$ cat src/rtl/parallel_serializer.sv
// rtl/parallel_serializer.sv - parallel-in / serial-out frame unloader, PI[M-1] emitted first
module parallel_serializer #(
    parameter int M = 10
) (
    input  logic       clk,
    input  logic       reset,
    input  logic       load_valid,
    output logic       load_ready,
    input  logic [7:0] PI [0:M-1],
    output logic [7:0] data_out,
    output logic       out_valid,
    input  logic       out_ready,
    output logic       out_last,
    output logic       frame_done,
    output logic       busy
);

    localparam int IW = (M > 1) ? $clog2(M) : 1;

    typedef enum logic {
        IDLE = 1'b0,
        BUSY = 1'b1
    } state_t;

    state_t          state;
    state_t          state_d;
    logic [IW-1:0]   idx;
    logic [IW-1:0]   idx_d;
    logic [7:0]      frame_buf [0:M-1];
    logic            capture;
    logic            done_d;

    assign busy = (state == BUSY);

    always_comb begin
        state_d    = state;
        idx_d      = idx;
        capture    = 1'b0;
        done_d     = 1'b0;
        out_valid  = 1'b0;
        data_out   = 8'h00;
        out_last   = 1'b0;
        load_ready = 1'b1;
        case (state)
            IDLE: begin
                if (load_valid) begin
                    capture = 1'b1;
                    idx_d   = IW'(M - 1);
                    state_d = BUSY;
                end
            end
            BUSY: begin
                out_valid  = 1'b1;
                data_out   = frame_buf[idx];
                out_last   = (idx == '0);
                // A new frame may only land on the accepted final beat, giving zero-bubble frames.
                load_ready = out_last && out_ready;
                if (out_ready) begin
                    if (!out_last) begin
                        idx_d = idx - IW'(1);
                    end else begin
                        done_d = 1'b1;
                        if (load_valid) begin
                            capture = 1'b1;
                            idx_d   = IW'(M - 1);
                        end else begin
                            state_d = IDLE;
                        end
                    end
                end
            end
            default: state_d = IDLE;
        endcase
    end

    always_ff @(posedge clk) begin
        if (!reset) begin
            state      <= IDLE;
            idx        <= '0;
            frame_done <= 1'b0;
            for (int i = 0; i < M; i++) begin
                frame_buf[i] <= 8'h00;
            end
        end else begin
            state      <= state_d;
            idx        <= idx_d;
            frame_done <= done_d;
            if (capture) begin
                for (int i = 0; i < M; i++) begin
                    frame_buf[i] <= PI[i];
                end
            end
        end
    end

endmodule
$ cat config.mk
export PLATFORM = asap7
export DESIGN_NAME = parallel_serializer
export DESIGN_NICKNAME = d
export VERILOG_FILES = /design/src/rtl/parallel_serializer.sv
export SDC_FILE = /design/constraint.sdc
export NUM_CORES = 1
export LEC_CHECK = 0
export ABC_AREA = 1
export BUFFER_PORTS_ARGS = -buffer_cell BUFx2_ASAP7_75t_R
export CORE_UTILIZATION = 45
export CORNER = BC
export CTS_BUF_LIST = BUFx4_ASAP7_75t_R
export CTS_CLUSTER_SIZE = 24
export DETAILED_ROUTE_END_ITERATION = 12
export GPL_TIMING_DRIVEN = 0
export PLACE_DENSITY = 0.8
export SLEW_MARGIN = 5
export SYNTH_ARGS = -nofsm -noshare
export SYNTH_HDL_FRONTEND = slang
export SYNTH_SLANG_ARGS = --single-unit
$ cat constraint.sdc
# times in ps, capacitances in fF
create_clock -name clk -period 230 [get_ports clk]
set_clock_uncertainty 10 [all_clocks]
set_input_delay 0 -clock clk [delete_from_list [all_inputs] [get_ports clk]]
set_output_delay 0 -clock clk [all_outputs]
set_load 5 [all_outputs]
$ cat asap7_excerpts/config.mk
# Some lines of asap7/config.mk
# A value set with ?= is a default, which the design's own settings replace.
export DONT_USE_CELLS          = *x1p*_ASAP7* *xp*_ASAP7*
export DONT_USE_CELLS          += SDF* ICG*
export PLACE_DENSITY ?= 0.60
export MIN_ROUTING_LAYER       ?= M2
export MIN_CLK_ROUTING_LAYER   ?= M4
export MAX_ROUTING_LAYER       ?= M7
$ cat asap7_excerpts/tech.lef
# Some lines of asap7/lef/asap7_tech_1x_201209.lef
LAYER M2
  TYPE ROUTING ;
  DIRECTION HORIZONTAL ;
  WIDTH 0.018 ;
  PITCH 0.045 0.036 ;
END M2
LAYER M3
  TYPE ROUTING ;
  DIRECTION VERTICAL ;
  PITCH 0.036 ;
  WIDTH 0.018 ;
END M3
LAYER M4
  TYPE ROUTING ;
  DIRECTION HORIZONTAL ;
  PITCH 0.048 ;
  WIDTH 0.024 ;
END M4
LAYER M5
  TYPE ROUTING ;
  DIRECTION VERTICAL ;
  PITCH 0.048 ;
  WIDTH 0.024 ;
END M5
LAYER M6
  TYPE ROUTING ;
  DIRECTION HORIZONTAL ;
  PITCH 0.064 ;
  WIDTH 0.032 ;
END M6
LAYER M7
  TYPE ROUTING ;
  DIRECTION VERTICAL ;
  PITCH 0.064 ;
  WIDTH 0.032 ;
  TYPE ROUTING ;
  DIRECTION VERTICAL ;
END M7
# Some lines of asap7/lef/asap7sc7p5t_28_R_1x_220121a.lef
SITE asap7sc7p5t
  CLASS CORE ;
  SIZE 0.054 BY 0.270 ;
END asap7sc7p5t
$ cat asap7_excerpts/setRC.tcl
# Some lines of asap7/setRC.tcl
# kohm/um and fF/um, for estimates until the routed wires are extracted.
set_layer_rc -layer M2 -resistance 4.62311E-02 -capacitance 1.84542E-01
set_layer_rc -layer M3 -resistance 3.63251E-02 -capacitance 1.53955E-01
set_layer_rc -layer M4 -resistance 2.03083E-02 -capacitance 1.89434E-01
set_layer_rc -layer M5 -resistance 1.93005E-02 -capacitance 1.71593E-01
set_layer_rc -layer M6 -resistance 1.18619E-02 -capacitance 1.76146E-01
set_layer_rc -layer M7 -resistance 1.25311E-02 -capacitance 1.47030E-01
set_wire_rc -signal -resistance 3.23151E-02 -capacitance 1.73323E-01
set_wire_rc -clock -resistance 5.13971E-02 -capacitance 1.44549E-01
$ cat asap7_excerpts/cells.lib
/* An excerpt, not the whole library; the values are those that the flow read. Cells: for some kinds
   of gate, the type with the most instances after synthesis (run 1). Some cells of the worst setup
   path after layout (run 1) are included. Delay tables are given for some arcs of that path. Units
   and nominal conditions, the same in each file, are given once. Other cells, attributes and tables
   are omitted. */
/* asap7/lib/NLDM/asap7sc7p5t_AO_RVT_FF_nldm_211120.lib.gz */
library (asap7sc7p5t_AO_RVT_FF_nldm_211120) {
  delay_model : table_lookup;
  capacitive_load_unit (1,ff);
  leakage_power_unit : "1pW";
  time_unit : "1ps";
  voltage_unit : "1V";
  nom_temperature : 0;
  nom_voltage : 0.77;
  operating_conditions (PVT_0P77V_0C) {
    process : 1;
    temperature : 0;
    voltage : 0.77;
  }
  lu_table_template (delay_template_7x7_x1) {
    variable_1 : input_net_transition;
    variable_2 : total_output_net_capacitance;
  }
  cell (AOI21x1_ASAP7_75t_R) {
    area : 0.11664;
    pin (Y) {
      direction : output;
      function : "(!A1 * !B) + (!A2 * !B)";
      timing () {
        related_pin : "A2";
        timing_sense : negative_unate;
        timing_type : combinational;
        cell_fall (delay_template_7x7_x1) {
          index_1 ("5, 10, 20, 40, 80, 160, 320");
          index_2 ("0.36, 0.72, 1.44, 2.88, 5.76, 11.52, 23.04");
          values ( \
            "5.28739, 6.04325, 7.53782, 10.4532, 16.2292, 27.7124, 50.6482", \
            "6.09042, 6.92913, 8.51255, 11.4528, 17.2284, 28.7081, 51.6415", \
            "7.27869, 8.257, 10.0469, 13.3079, 19.2672, 30.7599, 53.7138", \
            "8.80713, 10.0276, 12.2812, 16.0728, 22.8223, 34.6304, 57.8211", \
            "10.6259, 12.1806, 15.0858, 19.9442, 28.0086, 41.7777, 65.9898", \
            "12.4408, 14.5163, 18.3379, 24.6605, 35.0639, 52.0002, 79.5006", \
            "13.6855, 16.3585, 21.3921, 29.8121, 43.5337, 65.3478, 99.3846" \
          );
        }
      }
    }
    pin (A1) {
      direction : input;
      capacitance : 1.23979;
    }
    pin (A2) {
      direction : input;
      capacitance : 1.08977;
    }
    pin (B) {
      direction : input;
      capacitance : 1.24162;
    }
  }
}
/* asap7/lib/NLDM/asap7sc7p5t_INVBUF_RVT_FF_nldm_220122.lib.gz */
library (asap7sc7p5t_INVBUF_RVT_FF_nldm_211120) {
  cell (INVx1_ASAP7_75t_R) {
    area : 0.04374;
    leakage_power () {
      value : 32.6162;
    }
    pin (Y) {
      direction : output;
      function : "!A";
    }
    pin (A) {
      direction : input;
      capacitance : 0.683716;
    }
  }
}
/* asap7/lib/NLDM/asap7sc7p5t_OA_RVT_FF_nldm_211120.lib.gz */
library (asap7sc7p5t_OA_RVT_FF_nldm_211120) {
  cell (OAI21x1_ASAP7_75t_R) {
    area : 0.11664;
    leakage_power () {
      value : 91.5746;
    }
    pin (Y) {
      direction : output;
      function : "(!A1 * !A2) + (!B)";
    }
    pin (A1) {
      direction : input;
      capacitance : 1.23921;
    }
    pin (A2) {
      direction : input;
      capacitance : 1.07892;
    }
    pin (B) {
      direction : input;
      capacitance : 1.37889;
    }
  }
}
/* asap7/lib/NLDM/asap7sc7p5t_SIMPLE_RVT_FF_nldm_211120.lib.gz */
library (asap7sc7p5t_SIMPLE_RVT_FF_nldm_250407) {
  lu_table_template (delay_template_7x7) {
    variable_1 : input_net_transition;
    variable_2 : total_output_net_capacitance;
  }
  cell (NAND2x1_ASAP7_75t_R) {
    area : 0.08748;
    cell_leakage_power : 73.0228;
    leakage_power () {
      value : 73.0228;
    }
    pin (Y) {
      direction : output;
      function : "(!A) + (!B)";
      timing () {
        related_pin : "B";
        timing_sense : negative_unate;
        timing_type : combinational;
        cell_fall (delay_template_7x7) {
          index_1 ("5, 10, 20, 40, 80, 160, 320");
          index_2 ("0.72, 1.44, 2.88, 5.76, 11.52, 23.04, 46.08");
          values ( \
            "5.07962, 6.60964, 9.56679, 15.401, 26.994, 50.1675, 96.4414", \
            "6.2146, 8.04685, 11.0664, 16.9149, 28.5445, 51.6913, 98.0291", \
            "7.52647, 9.95867, 13.8238, 19.9753, 31.6101, 54.7895, 101.113", \
            "9.01385, 12.2779, 17.3905, 25.3686, 37.7962, 60.9974, 107.375", \
            "10.4924, 14.7092, 21.5665, 32.2384, 48.427, 73.4517, 119.847", \
            "11.2839, 16.9624, 26.0131, 40.2937, 61.8858, 94.5008, 144.766", \
            "10.0819, 17.6799, 29.8127, 48.5209, 77.6413, 121.129, 186.739" \
          );
        }
      }
    }
    pin (A) {
      direction : input;
      capacitance : 1.07898;
    }
    pin (B) {
      direction : input;
      capacitance : 1.08055;
    }
  }
}
[Word level (Yosys, flattened, before mapping)]
Memory sizes are Yosys's and may differ from the RTL's. A register that Yosys moved wholly into a read port is not among the register bits.
Index checks and enable logic that the tools add are counted.
W data, S select, Z words.
Cells by class
  add/sub/neg operators: 1
  equal/unequal tests: 1
  muxes and demuxes: 32
  bitwise logic cells: 11
  reduce and logical (&&, ||, !) cells: 3
Operators by type and width (count)
  $mux W8: 11
  $mux W4: 5
  $mux W1: 13
  $or A1 B1 Y1: 10
  $pmux W4 S2: 1
  $logic_not A4 Y1: 1
  $pmux W1 S2: 2
  $sub A4 B1 Y4 const B: 1
  $reduce_and A3 Y1: 1
  $ne A2 B2 Y1 const B: 1
  $logic_and A1 B1 Y1: 1
  $not A1 Y1: 1
Word-level totals
  flip-flop bits (word level): 6
  RAM bits: 80
  input bits: 84
  word-level logic and storage cells: 52
  memories kept: 1
Memory list
  frame_buf: words 10, bits a word 8, read ports 1, clocked after memory_dff 1, wr ports 10, line 29  | logic [7:0] frame_buf [0:M-1];

[Longest topological paths before layout]
Gate-level depths: netlist (run 1).
  depth after elaboration: 8
  mapped depth: 8
  depth with buffers taken out: 6

[Least setup slack after synthesis (run 1)]
OpenSTA, ideal clock, no wires.
  path kind: register to register
  from: register idx[0]
  to: memory frame_buf[2][0]
  arrival time: 154.7 ps
  path slack: 50.6 ps
  stages on the path, launching flop included: 7
  clock period less this slack: 179.4 ps
  path through: DFFHQNx1 AND2x2 AO21x2 AOI21x1 BUFx3 NAND2x1 OAI21x1
RTL lines
  start: declaration: line 27  | logic [IW-1:0] idx;
  start signal: assignment: line 86  | idx <= idx_d;
  end: declaration: line 29

[The excerpt's cells in the synthesized netlist (run 1)]
Instances and area
  INVx1: count 170, area of all instances 7.436 um2
  NAND2x1: count 116, area of all instances 10.148 um2
  OAI21x1: count 98, area of all instances 11.431 um2
  AOI21x1: count 61, area of all instances 7.115 um2
  other types (12): count 175, area of all instances 33.461 um2
  all cells: count 620, area of all instances 69.590 um2

[Cell delays on the worst setup path of the routed design (run 1)]
Extracted parasitics: loads include the wires, and delays are computed at the effective capacitance, not at the whole load.
Launch
  path kind: register to output
  clock arrival at the launching flip-flop: 49.5 ps
Arc by arc
  DFFHQNx1: arc CLK to QN, edge in and out rise to fall, wire delay to the input 0.0 ps, slew at the input 20.6 ps, load capacitance 4.17 fF, cell delay 49.5 ps
  BUFx6f: arc A to Y, edge in and out fall to fall, wire delay to the input 0.7 ps, slew at the input 32.6 ps, load capacitance 8.17 fF, cell delay 21.6 ps
  BUFx6f: arc A to Y, edge in and out fall to fall, wire delay to the input 1.4 ps, slew at the input 12.6 ps, load capacitance 12.04 fF, cell delay 18.3 ps
  AOI21x1: arc A2 to Y, edge in and out fall to rise, wire delay to the input 1.1 ps, slew at the input 14.8 ps, load capacitance 1.26 fF, cell delay 11.1 ps
  AOI21x1: arc A2 to Y, edge in and out rise to fall, wire delay to the input 0.1 ps, slew at the input 13.8 ps, load capacitance 1.62 fF, cell delay 9.4 ps
  AOI21x1: arc A2 to Y, edge in and out fall to rise, wire delay to the input 0.3 ps, slew at the input 16.3 ps, load capacitance 1.60 fF, cell delay 12.4 ps
  NAND2x1: arc B to Y, edge in and out rise to fall, wire delay to the input 0.2 ps, slew at the input 21.3 ps, load capacitance 1.56 fF, cell delay 10.4 ps
  AOI21x1: arc A2 to Y, edge in and out fall to rise, wire delay to the input 0.2 ps, slew at the input 13.6 ps, load capacitance 1.30 fF, cell delay 11.0 ps
  BUFx3: arc A to Y, edge in and out rise to rise, wire delay to the input 0.2 ps, slew at the input 20.9 ps, load capacitance 5.25 fF, cell delay 19.7 ps
At the end point
  arrival time: 217.7 ps
  required time: 220.0 ps
  path slack: 2.3 ps

==> results of run 1 <==
repair_timing:
item / in CTS / in global routing
endpoints found under the hold margin: 90 / 89
resized for setup: 28 / 17
cloned: 0 / 1
setup buffers: 4 / 8
hold buffers: 168 / 201
pin swaps: 0 / 1
setup endpoints to repair: 8 / 8
power by group:
group / total, uW / internal (uW) / switching (uW) / leakage (uW)
clock network: 336 / 125 / 211 / 0.00108
registers: 688 / 654 / 34.0 / 0.0146
logic: 570 / 279 / 291 / 0.0502
total: 1590 / 1060 / 536 / 0.0659
final cells by class:
type | count | share of cell area (%)
Multi-Input combinational cell | 328 | 30.42
Buffer | 31 | 2.945
Inverter | 171 | 6.925
Clock inverter | 5 | 0.3317
Timing Repair Buffer | 478 | 32.09
Sequential cell | 90 | 23.88
Clock buffer | 11 | 1.021
Tap cell | 90 | 2.388
flip-flops by register name, indices dropped and copies added (netlist names), named ones only:
name / count
frame_done: 1
frame_buf: 80
idx: 4
busy: 1
layer usage:
layer | global-route usage [%] | wire [um] | vias up
M3 | 19.74 | 1050 | 410
M1 | - | - | 2828
M4 | 2.697 | 166 | 70
M2 | 21.31 | 686 | 3565
M7 | 0 | 0 | -
M5 | 3.517 | 69 | 0
M6 | 0 | 0 | 0
synthesized netlist by cell type:
library cell / count
AO21x2: 1
AO21x1: 22
NAND2x1: 116
AND2x2: 10
NAND3x1: 1
OAI21x1: 98
INVx1: 170
AOI21x1: 61
AND3x1: 5
BUFx2: 20
OA21x2: 1
INVx2: 1
DFFHQNx1: 90
NOR2x1: 12
BUFx3: 11
OR2x2: 1
stage by stage:
stage / worst slack, ps / hold WS (ps) / instances
2_1_floorplan: 50.56 / -9.992 / 620
3_3_place_gp: 29.01 / 3.564 / 806
3_5_place_dp: 28.67 / 3.848 / 806
4_1_cts: 0.1499 / -50.58 / 994
5_1_grt: -4.892 / -4.234 / 1204
6_report: 2.251 / -2.927 / 1204
worst max-delay path by stage:
stage                                   start  slack [ps]  cells after the start                             to
final                                    flop           2                      8                    data_out[0]
after global routing                     flop          -5                      8                    data_out[3]
after CTS                                flop         0.1                      8                    data_out[1]
after detailed placement                 flop          29                      9                    data_out[4]
after global placement                   flop          29                      9                    data_out[4]
after floorplan           idx[0]$_SDFFE_PN0P_          51                      6  frame_buf[2][0]$_SDFFCE_PN0P_
cells by family (layout without fill, tap and decap cells):
group / after synthesis / in the layout
buffers and inverters: 202 / 696
AND/OR/NAND/NOR: 145 / 145
AO/OA/AOI/OAI: 183 / 183
flip-flops: 90 / 90
cell usage in the layout, fill, tap and decap left out:
master    count
BUFx2       469
AND3x1        5
AOI21x1      61
AND2x2       10
BUFx12f       2
AO21x1       22
INVx4         2
DFFHQNx1     90
BUFx3        30
BUFx6f        8
INVx1       167
NOR2x1       12
AO21x2        1
NAND3x1       1
INVx2         4
OAI21x1      98
NAND2x1     116
OA21x2        1
INVx3         2
BUFx4        11
OR2x2         1
INVx6         1
worst min-delay path: stages:
cell and delay (ps):
BUFx2 11, BUFx2 12, BUFx2 12, INVx1 5
BUFx2 12, OAI21x1 6, BUFx2 13
==> results.py, run 1 <==
metrics = {
    "routing": {
        "ant_nets": 0,
        "drtIter0Drc": 140,
        "drcViolationCount": 0,
        "drt-total-wl_um": 1973,
        "wl_per_cell_um": 1.639,
        "vias": 6873,
        "via_per_inst": 5.708,
        "drt_pass1_iterations": 4,
    },
    "sta": {
        "tightestPinTransition_ps": 63.19,
        "period_minus_slack_ps": 227.7,
        "finalSetupTns_ps": 0,
        "slew_headroom_pct": 80.25,
        "fin_crit_sh_pct": 99.02,
        "hold_ws_ps": -2.927,
        "fmax_mhz": 4391,
        "setup_violations": 0,
        "grt_setup_unrepaired": "true",
        "finalHoldViolations": 31,
        "final-max-slew-violation-count": 0,
    },
    "worst_setup_path": {
        "r2r_start": "idx[0]$_SDFFE_PN0P_",
        "cpMaxStageDelayCell": "DFFHQNx1",
        "critPathKind": "flop to output port",
        "crit_top_cell": "AOI21x1",
        "reg2reg_to": "frame_buf[1][2]$_SDFFCE_PN0P_",
        "crit_chain": "BUFx6f, BUFx6f, AOI21x1, AOI21x1, AOI21x1, NAND2x1, AOI21x1, BUFx3",
        "critPathTopFamily": "buffers and inverters",
        "r2r_cells": 7,
        "worst-path-buf-inv": 3,
        "critPathMaxStageDelay_ps": 50,
        "worstPathRequired_ps": 220,
        "critical_path_peak_fanout": 10,
        "crit_arrival_ps": 218,
        "start_kind": "flop",
        "reg2reg_setup_slack_ps": 13,
        "crit_path_end_kind": "output port",
    },
    "run": {
        "drv_cap": 0,
    },
    "min_path": {
        "hold_start": "PI[8]",
        "hold_end": "frame_buf[8][0]$_SDFFCE_PN0P_",
        "hold_path.class": "input pin to flop",
        "hold_depth": 7,
    },
    "cells_and_area": {
        "seqCellArea_um2": 26.24,
        "nFillCells": 625,
        "fin_util_pct": 73.15,
        "syn2layout_area_growth_pct": 57.93,
        "num-nets-final": 1193,
        "multi_input_area_um2": 33.43,
        "drive_gt1_share_pct": 48.65,
        "antenna_cells": 0,
        "finalInstanceArea_um2": 109.9,
    },
    "synth": {
        "yosys_warnings": 7,
        "netlist_area_um2": 69.59,
        "ys_seq_area_share_pct": 37.71,
        "synth_fa_ha_area_share_pct": 0,
        "synthXorXnorAreaFrac_pct": 0,
        "synth-simple-area-share_pct": 18.33,
        "syn_nets": 704,
        "syn_area_per_cell_um2": 0.1122,
        "synth-seq-cells": 90,
        "synth_compound_area_share_pct": 29.71,
        "synthTopCellsByArea": "DFFHQNx1 (38%), OAI21x1 (16%), NAND2x1 (15%)",
        "synth_top_area_share_pct": 37.71,
        "synth_cell_type_count": 16,
        "synthCells": 620,
        "yosys.area.top_type": "DFFHQNx1",
        "synth_comb_area_leader": "compound AO/OA/AOI/OAI gates",
    },
    "place": {
        "place.gp.congestion": 0.5708,
        "placed_area_um2": 79.21,
        "hpwl_um": 1058,
        "io_buffers": 96,
    },
    "floorplanning": {
        "coreArea_um2": 150.2,
        "fp.dieH_um": 14.44,
        "num_rows": 45,
        "die_area_um2": 208.4,
        "floorplan.initialDensity_pct": 46.32,
        "ioPinCount": 97,
        "die_x_um": 14.44,
    },
    "cts": {
        "htree_levels": 3,
        "cts_tree": "done",
        "path_clk_slew_ps": 21,
        "clock_latency_ps": 50,
        "clockBufferDepth": 2,
        "cts_inserted_buffers": 9,
        "root_buffer": "BUFx4",
        "cts.sinks": 90,
    },
    "power_and_ir_drop": {
        "ir_worst_vdd_mv": 4.252,
        "total_power_uw": 1593,
        "power.leakage_uw": 0.06593,
        "power.density_nw_per_um2": 14490,
    },
    "global_routing": {
        "grt_overflow": 0,
        "grt_start_max_net_pins": 15,
        "first_global_vias": 5620,
        "grt_pass1_wl_um": 2590,
        "grt_usage_pct": 9.699,
    },
    "status": {
        "violations": "negative hold slack",
        "outcome": "complete, but fails checks",
    },
}
(Power assumes the default switching activity.)
==> inputs of run 2 (changes only) <==
--- a/config.mk
+++ b/config.mk
@@ -13,7 +13,7 @@
 export CTS_CLUSTER_SIZE = 24
 export DETAILED_ROUTE_END_ITERATION = 12
 export GPL_TIMING_DRIVEN = 0
-export PLACE_DENSITY = 0.8
+export PLACE_DENSITY = 0.82
 export SLEW_MARGIN = 5
 export SYNTH_ARGS = -nofsm -noshare
 export SYNTH_HDL_FRONTEND = slang
==> constraint.sdc (replaced) <==
# times in ps, capacitances in fF
create_clock -name clk -period 180 [get_ports clk]
set_clock_uncertainty 10 [all_clocks]
set_input_delay 0 -clock clk [delete_from_list [all_inputs] [get_ports clk]]
set_output_delay 0 -clock clk [all_outputs]
set_load 5 [all_outputs]
==> run 2 against run 1 <==
Compared with the run above: the run ends with negative hold slack, negative setup slack unresolved; power increased by 36%; wire length rose by 23%; sequential cell count unchanged; sequential power increased by 28%; die area stayed put; via count is 10% higher; critical path type unchanged; critical endpoint is now data_out[1]; largest power group is now combinational logic.
==> results.py, run 2 (synthesis gave the netlist of run 1 again) <==
metrics = {
    "global_routing": {
        "grt_overflow": 0,
        "grt_start_max_net_pins": 15,
        "grt_usage_pct": 9.509,
        "first_global_vias": 5602,
        "grt_pass1_wl_um": 2561,
    },
    "sta": {
        "finalHoldViolations": 18,
        "hold_ws_ps": -13.45,
        "final-max-slew-violation-count": 0,
        "fin_ws_ps": -49.20,
        "period_minus_slack_ps": 229.2,
        "grt_setup_unrepaired": "true",
        "slew_headroom_pct": 83.60,
        "fin_crit_sh_pct": 127.3,
        "finalSetupTns_ps": -926.3,
        "tightestPinTransition_ps": 52.49,
        "fmax_mhz": 4363,
        "setup_violations": 86,
    },
    "routing": {
        "ant_nets": 0,
        "via_per_inst": 6.124,
        "drtIter0Drc": 166,
        "drcViolationCount": 0,
        "drt_pass1_iterations": 3,
        "vias": 7569,
        "wl_per_cell_um": 1.964,
        "drt-total-wl_um": 2428,
    },
    "worst_setup_path": {
        "crit_path_end_kind": "output port",
        "cpMaxStageDelayCell": "DFFHQNx1",
        "reg2reg_setup_slack_ps": -16,
        "critPathKind": "flop to output port",
        "crit_arrival_ps": 219,
        "crit_chain": "BUFx6f, BUFx12f, AOI21x1, OAI21x1, AOI21x1, NAND2x1, AOI21x1, BUFx3",
        "critPathMaxStageDelay_ps": 49,
        "crit_top_cell": "AOI21x1",
        "critical_path_peak_fanout": 8,
        "worstPathRequired_ps": 170,
        "start_kind": "flop",
        "worst-path-buf-inv": 3,
        "reg2reg_to": "frame_buf[8][1]$_SDFFCE_PN0P_",
        "crit_cells": 8,
        "r2r_start": "idx[0]$_SDFFE_PN0P_",
        "critPathTopFamily": "buffers and inverters",
        "r2r_cells": 8,
    },
    "place": {
        "io_buffers": 96,
        "hpwl_um": 1048,
        "dp.cells": 806,
        "placed_area_um2": 79.21,
        "place_ws_ps": -21.13,
        "place.gp.congestion": 0.5670,
    },
    "status": {
        "violations": "negative hold slack, negative setup slack",
        "outcome": "complete, but fails checks",
    },
    "power_and_ir_drop": {
        "power.density_nw_per_um2": 18000,
        "power.leakage_uw": 0.07695,
        "total_power_uw": 2170,
        "ir_worst_vdd_mv": 6.732,
    },
    "cells_and_area": {
        "mostFrequentLayoutCell": "BUFx2",
        "syn2layout_area_growth_pct": 73.25,
        "finalInstanceArea_um2": 120.6,
        "num-nets-final": 1226,
        "largest_reg_flops": 80,
        "stdcell_count": 1236,
        "final_cell_mix": "BUFx2 (465), INVx1 (166), OAI21x1 (98), DFFHQNx1 (89), AOI21x1 (61)",
        "regMostFlops": "frame_buf",
        "antenna_cells": 0,
        "multi_input_area_um2": 37.41,
        "nFillCells": 478,
        "seqCellArea_um2": 26.26,
        "top_regs": "frame_buf x80, idx x4",
        "drive_gt1_share_pct": 55.58,
    },
    "cts": {
        "htree_levels": 3,
        "root_buffer": "BUFx4",
        "path_clk_slew_ps": 21,
        "cts_tree": "done",
        "clock_latency_ps": 50,
        "cts_inserted_buffers": 9,
        "clockBufferDepth": 2,
        "cts.sinks": 90,
    },
    "floorplanning": {
        "floorplan.initialDensity_pct": 46.32,
        "die_x_um": 14.44,
        "num_rows": 45,
        "die_area_um2": 208.4,
        "ioPinCount": 97,
        "coreArea_um2": 150.2,
        "fp.dieH_um": 14.44,
    },
    "run": {
        "drv_cap": 0,
    },
    "min_path": {
        "hold_start": "PI[36]",
        "hold_end": "frame_buf[5][4]$_SDFFCE_PN0P_",
        "hold_depth": 6,
        "hold_path.class": "input pin to flop",
    },
}
-- run 2: worst register-to-register path, stage delays in order (launching register included) --
cell and delay, ps:
DFFHQNx1 45, AND2x4 20, AO21x2 21, AOI21x1 18
BUFx6f 21, BUFx3 18, BUFx12f 15, NAND2x2 10
OAI21x1 7
-- run 2: how the worst max path moves through the flow --
stage / end / slack, ps / from
final: data_out[1] / -49 / flop
after global routing: data_out[5] / -55 / flop
after CTS: data_out[0] / -42 / flop
after detailed placement: data_out[4] / -21 / flop
after global placement: data_out[4] / -21 / flop
after floorplan: frame_buf[2][0]$_SDFFCE_PN0P_ / 0.6 / idx[0]$_SDFFE_PN0P_
-- run 2: metrics by stage --
stage	hold WS (ps)	utilization (%)
after floorplan	-9.992	-
after global placement	3.693	52.72
after detailed placement	3.795	52.72
after CTS	-49.10	63.93
after global routing	-14.93	80.24
final	-13.45	80.24
-- run 2: where the power goes --
part / total (uW) / internal (uW) / leakage [uW] / switching, uW
Combinational: 882 / 437 / 0.0613 / 445
Sequential: 879 / 835 / 0.0147 / 44.5
Clock: 409 / 136 / 0.000962 / 273
-- run 2: metal layers --
layer | part of all wire [%] | track usage [%] | wire length (um)
M5 | 4.8 | 3.065 | 117
M7 | 0 | 0 | 0
M3 | 54 | 19.33 | 1302
M2 | 32 | 21.14 | 766
M6 | 0 | 0 | 0
M4 | 10 | 2.735 | 242
-- run 2: timing repair --
action,CTS,global route
gates cloned,1,13
hold buffers,168,207
hold endpoints to repair,90,90
resized for setup,65,135
setup buffers,14,14
pin swaps,5,8
endpoints found under the setup margin,92,93
-- run 2: area by class of cell --
| type | count | area share, % |
|---|---|---|
| inverter | 171 | 6.325 |
| sequential | 90 | 21.78 |
| clock inverter | 6 | 0.3507 |
| buffer | 30 | 4.329 |
| multi-input combinational | 329 | 31.03 |
| timing repair buffer | 511 | 33.24 |
| clock buffer | 9 | 0.7619 |
| tap | 90 | 2.177 |
==> inputs of run 3 (changes only) <==
--- a/config.mk
+++ b/config.mk
@@ -7,13 +7,14 @@
 export LEC_CHECK = 0
 export ABC_AREA = 1
 export BUFFER_PORTS_ARGS = -buffer_cell BUFx2_ASAP7_75t_R
-export CORE_UTILIZATION = 45
+export CORE_ASPECT_RATIO = 0.6
+export CORE_UTILIZATION = 50
 export CORNER = BC
 export CTS_BUF_LIST = BUFx4_ASAP7_75t_R
 export CTS_CLUSTER_SIZE = 24
 export DETAILED_ROUTE_END_ITERATION = 12
 export GPL_TIMING_DRIVEN = 0
-export PLACE_DENSITY = 0.82
+export PLACE_DENSITY_LB_ADDON = 0.15
 export SLEW_MARGIN = 5
 export SYNTH_ARGS = -nofsm -noshare
 export SYNTH_HDL_FRONTEND = slang
==> run 3 against run 2 <==
Compared with the run above: the flow still finishes with violations (negative hold slack, negative setup slack); power decreased by 3.6%; wire length decreased by 13%; clock-buffer cell count increased by 2; final cell count decreased by 4.0%; critical endpoint is now data_out[4]; highest routed layer unchanged.
==> results.py, run 3 (synthesis gave the netlist of run 1 again) <==
metrics = {
    "cells_and_area": {
        "largest_reg_flops": 80,
        "regMostFlops": "frame_buf",
        "finalInstanceArea_um2": 113.4,
        "stdcell_count": 1186,
        "mostFrequentLayoutCell": "BUFx2",
        "nFillCells": 560,
        "syn2layout_area_growth_pct": 63.02,
        "drive_gt1_share_pct": 50.27,
        "top_regs": "frame_buf x80, idx x4",
        "final_cell_mix": "BUFx2 (455), INVx1 (167), NAND2x1 (103), OAI21x1 (98), DFFHQNx1 (88)",
        "num-nets-final": 1199,
        "antenna_cells": 0,
        "fin_util_pct": 83.91,
    },
    "place": {
        "place.gp.congestion": 0.5655,
        "dp.cells": 782,
        "placed_area_um2": 78.51,
        "io_buffers": 96,
        "place_ws_ps": -23.67,
        "hpwl_um": 1136,
    },
    "worst_setup_path": {
        "reg2reg_setup_slack_ps": -11,
        "critical_path_peak_fanout": 7,
        "r2r_cells": 7,
        "critPathKind": "flop to output port",
        "crit_path_end_kind": "output port",
        "worstPathRequired_ps": 170,
        "crit_path_end": "data_out[4]",
        "reg2reg_to": "frame_buf[0][5]$_SDFFCE_PN0P_",
        "start_kind": "flop",
        "r2r_start": "idx[0]$_SDFFE_PN0P_",
        "crit_arrival_ps": 222,
    },
    "routing": {
        "wl_m3_um": 1068,
        "wl_m2_um": 751,
        "via_per_inst": 5.858,
        "drt-total-wl_um": 2102,
        "drcViolationCount": 0,
        "wl_per_cell_um": 1.772,
        "dr_wl_m4_um": 219,
        "ant_nets": 0,
        "drt_pass1_iterations": 4,
        "drtIter0Drc": 116,
        "vias": 6947,
    },
    "floorplanning": {
        "fp.dieH_um": 11.14,
        "floorplan.initialDensity_pct": 51.47,
        "die_x_um": 17.23,
        "coreArea_um2": 135.2,
        "ioPinCount": 97,
        "num_rows": 33,
        "die_area_um2": 191.9,
    },
    "status": {
        "violations": "negative hold slack, negative setup slack",
        "outcome": "complete, but fails checks",
    },
    "sta": {
        "fmax_mhz": 4316,
        "slew_headroom_pct": 84.06,
        "hold_ws_ps": -14.01,
        "fin_ws_ps": -51.72,
        "grt_setup_unrepaired": "true",
        "setup_violations": 74,
        "final-max-slew-violation-count": 0,
        "fin_crit_sh_pct": 128.7,
        "finalHoldViolations": 23,
        "period_minus_slack_ps": 231.7,
        "tightestPinTransition_ps": 51.01,
    },
    "global_routing": {
        "grt_pass1_wl_um": 2732,
        "first_global_vias": 6067,
        "grt_usage_pct": 11.13,
        "grt_start_max_net_pins": 15,
        "grt_overflow": 0,
    },
    "cts": {
        "clockBufferDepth": 2,
        "htree_levels": 3,
        "cts_tree": "done",
        "cts_inserted_buffers": 9,
        "path_clk_slew_ps": 23,
        "root_buffer": "BUFx4",
        "cts.sinks": 90,
        "clock_latency_ps": 50,
    },
    "power_and_ir_drop": {
        "ir_worst_vdd_mv": 5.806,
        "total_power_uw": 2093,
        "power.leakage_uw": 0.07032,
        "power.density_nw_per_um2": 18450,
    },
    "run": {
        "drv_cap": 0,
    },
    "min_path": {
        "hold_depth": 6,
        "hold_path.class": "input pin to flop",
    },
}
run 3: changes by cell type in the layout (fill, tap and decap cells not counted), moves of 2 or more:
cell / previous run / this run
BUFx4: 9 / 11
BUFx2: 465 / 455
NAND2x1: 56 / 103
BUFx6f: 26 / 18
BUFx12f: 18 / 12
NAND2x2: 60 / 13
INVx3: 5 / 3
BUFx3: 29 / 25
run 3: final cells by class:
type                       count  area, um^2  area share (%)
timing repair buffer         483       36.46           32.14
multi-input combinational    329       34.54           30.45
sequential                    90       26.27           23.16
inverter                     171       7.611           6.709
buffer                        31       5.132           4.524
tap                           66       1.925           1.696
clock buffer                  11       1.123          0.9896
clock inverter                 5      0.3791          0.3341
run 3: report_power, final:
group	internal [uW]	leakage (uW)	switching, uW
sequential	835	0.0147	43.9
combinational	391	0.0545	394
clock	161	0.00110	268
total	1390	0.0703	706
run 3: critical path: stages (launching register included):
cell	delay [ps]
DFFHQNx2	54
BUFx6f	23
BUFx12f	15
AOI21x1	11
OAI21x1	12
AOI21x1	11
NAND2x1	10
AOI21x1	11
BUFx3	19
run 3: per-stage QoR:
stage / setup TNS (ps) / hold slack (ps)
after floorplan: 0 / -9.992
after global placement: -1665 / 3.627
after detailed placement: -1798 / 3.775
after CTS: -536.5 / -48.84
after global routing: -996.3 / -14.82
final: -713.8 / -14.01
run 3: worst min path at each step:
stage               startpoint                            end  slack, ps
floorplan            out_ready          frame_done$_SDFF_PN0_        -10
global placement        PI[50]  frame_buf[3][2]$_SDFFCE_PN0P_          4
detailed placement       PI[6]  frame_buf[9][6]$_SDFFCE_PN0P_          4
CTS                      PI[3]  frame_buf[9][3]$_SDFFCE_PN0P_        -49
global route            PI[70]  frame_buf[1][6]$_SDFFCE_PN0P_        -15
finish                   PI[5]  frame_buf[9][5]$_SDFFCE_PN0P_        -14
run 3: timing repair:
| item | CTS | global route |
|---|---|---|
| endpoints found under the setup margin | 92 | 93 |
| resized for setup | 90 | 29 |
| setup buffers | 14 | 3 |
| hold endpoints to repair | 90 | 90 |
| pin swaps | 7 | 7 |
| hold buffers | 165 | 199 |
| cloned | 4 | 3 |
run 3: per-layer routing:
metal	vias to the layer above	part of all wire, %	track usage (%)
M7	-	0	0
M3	444	51	22.35
M6	0	0	0
M1	2841	-	-
M4	75	10	2.952
M2	3587	36	25.97
M5	0	3.0	2.570
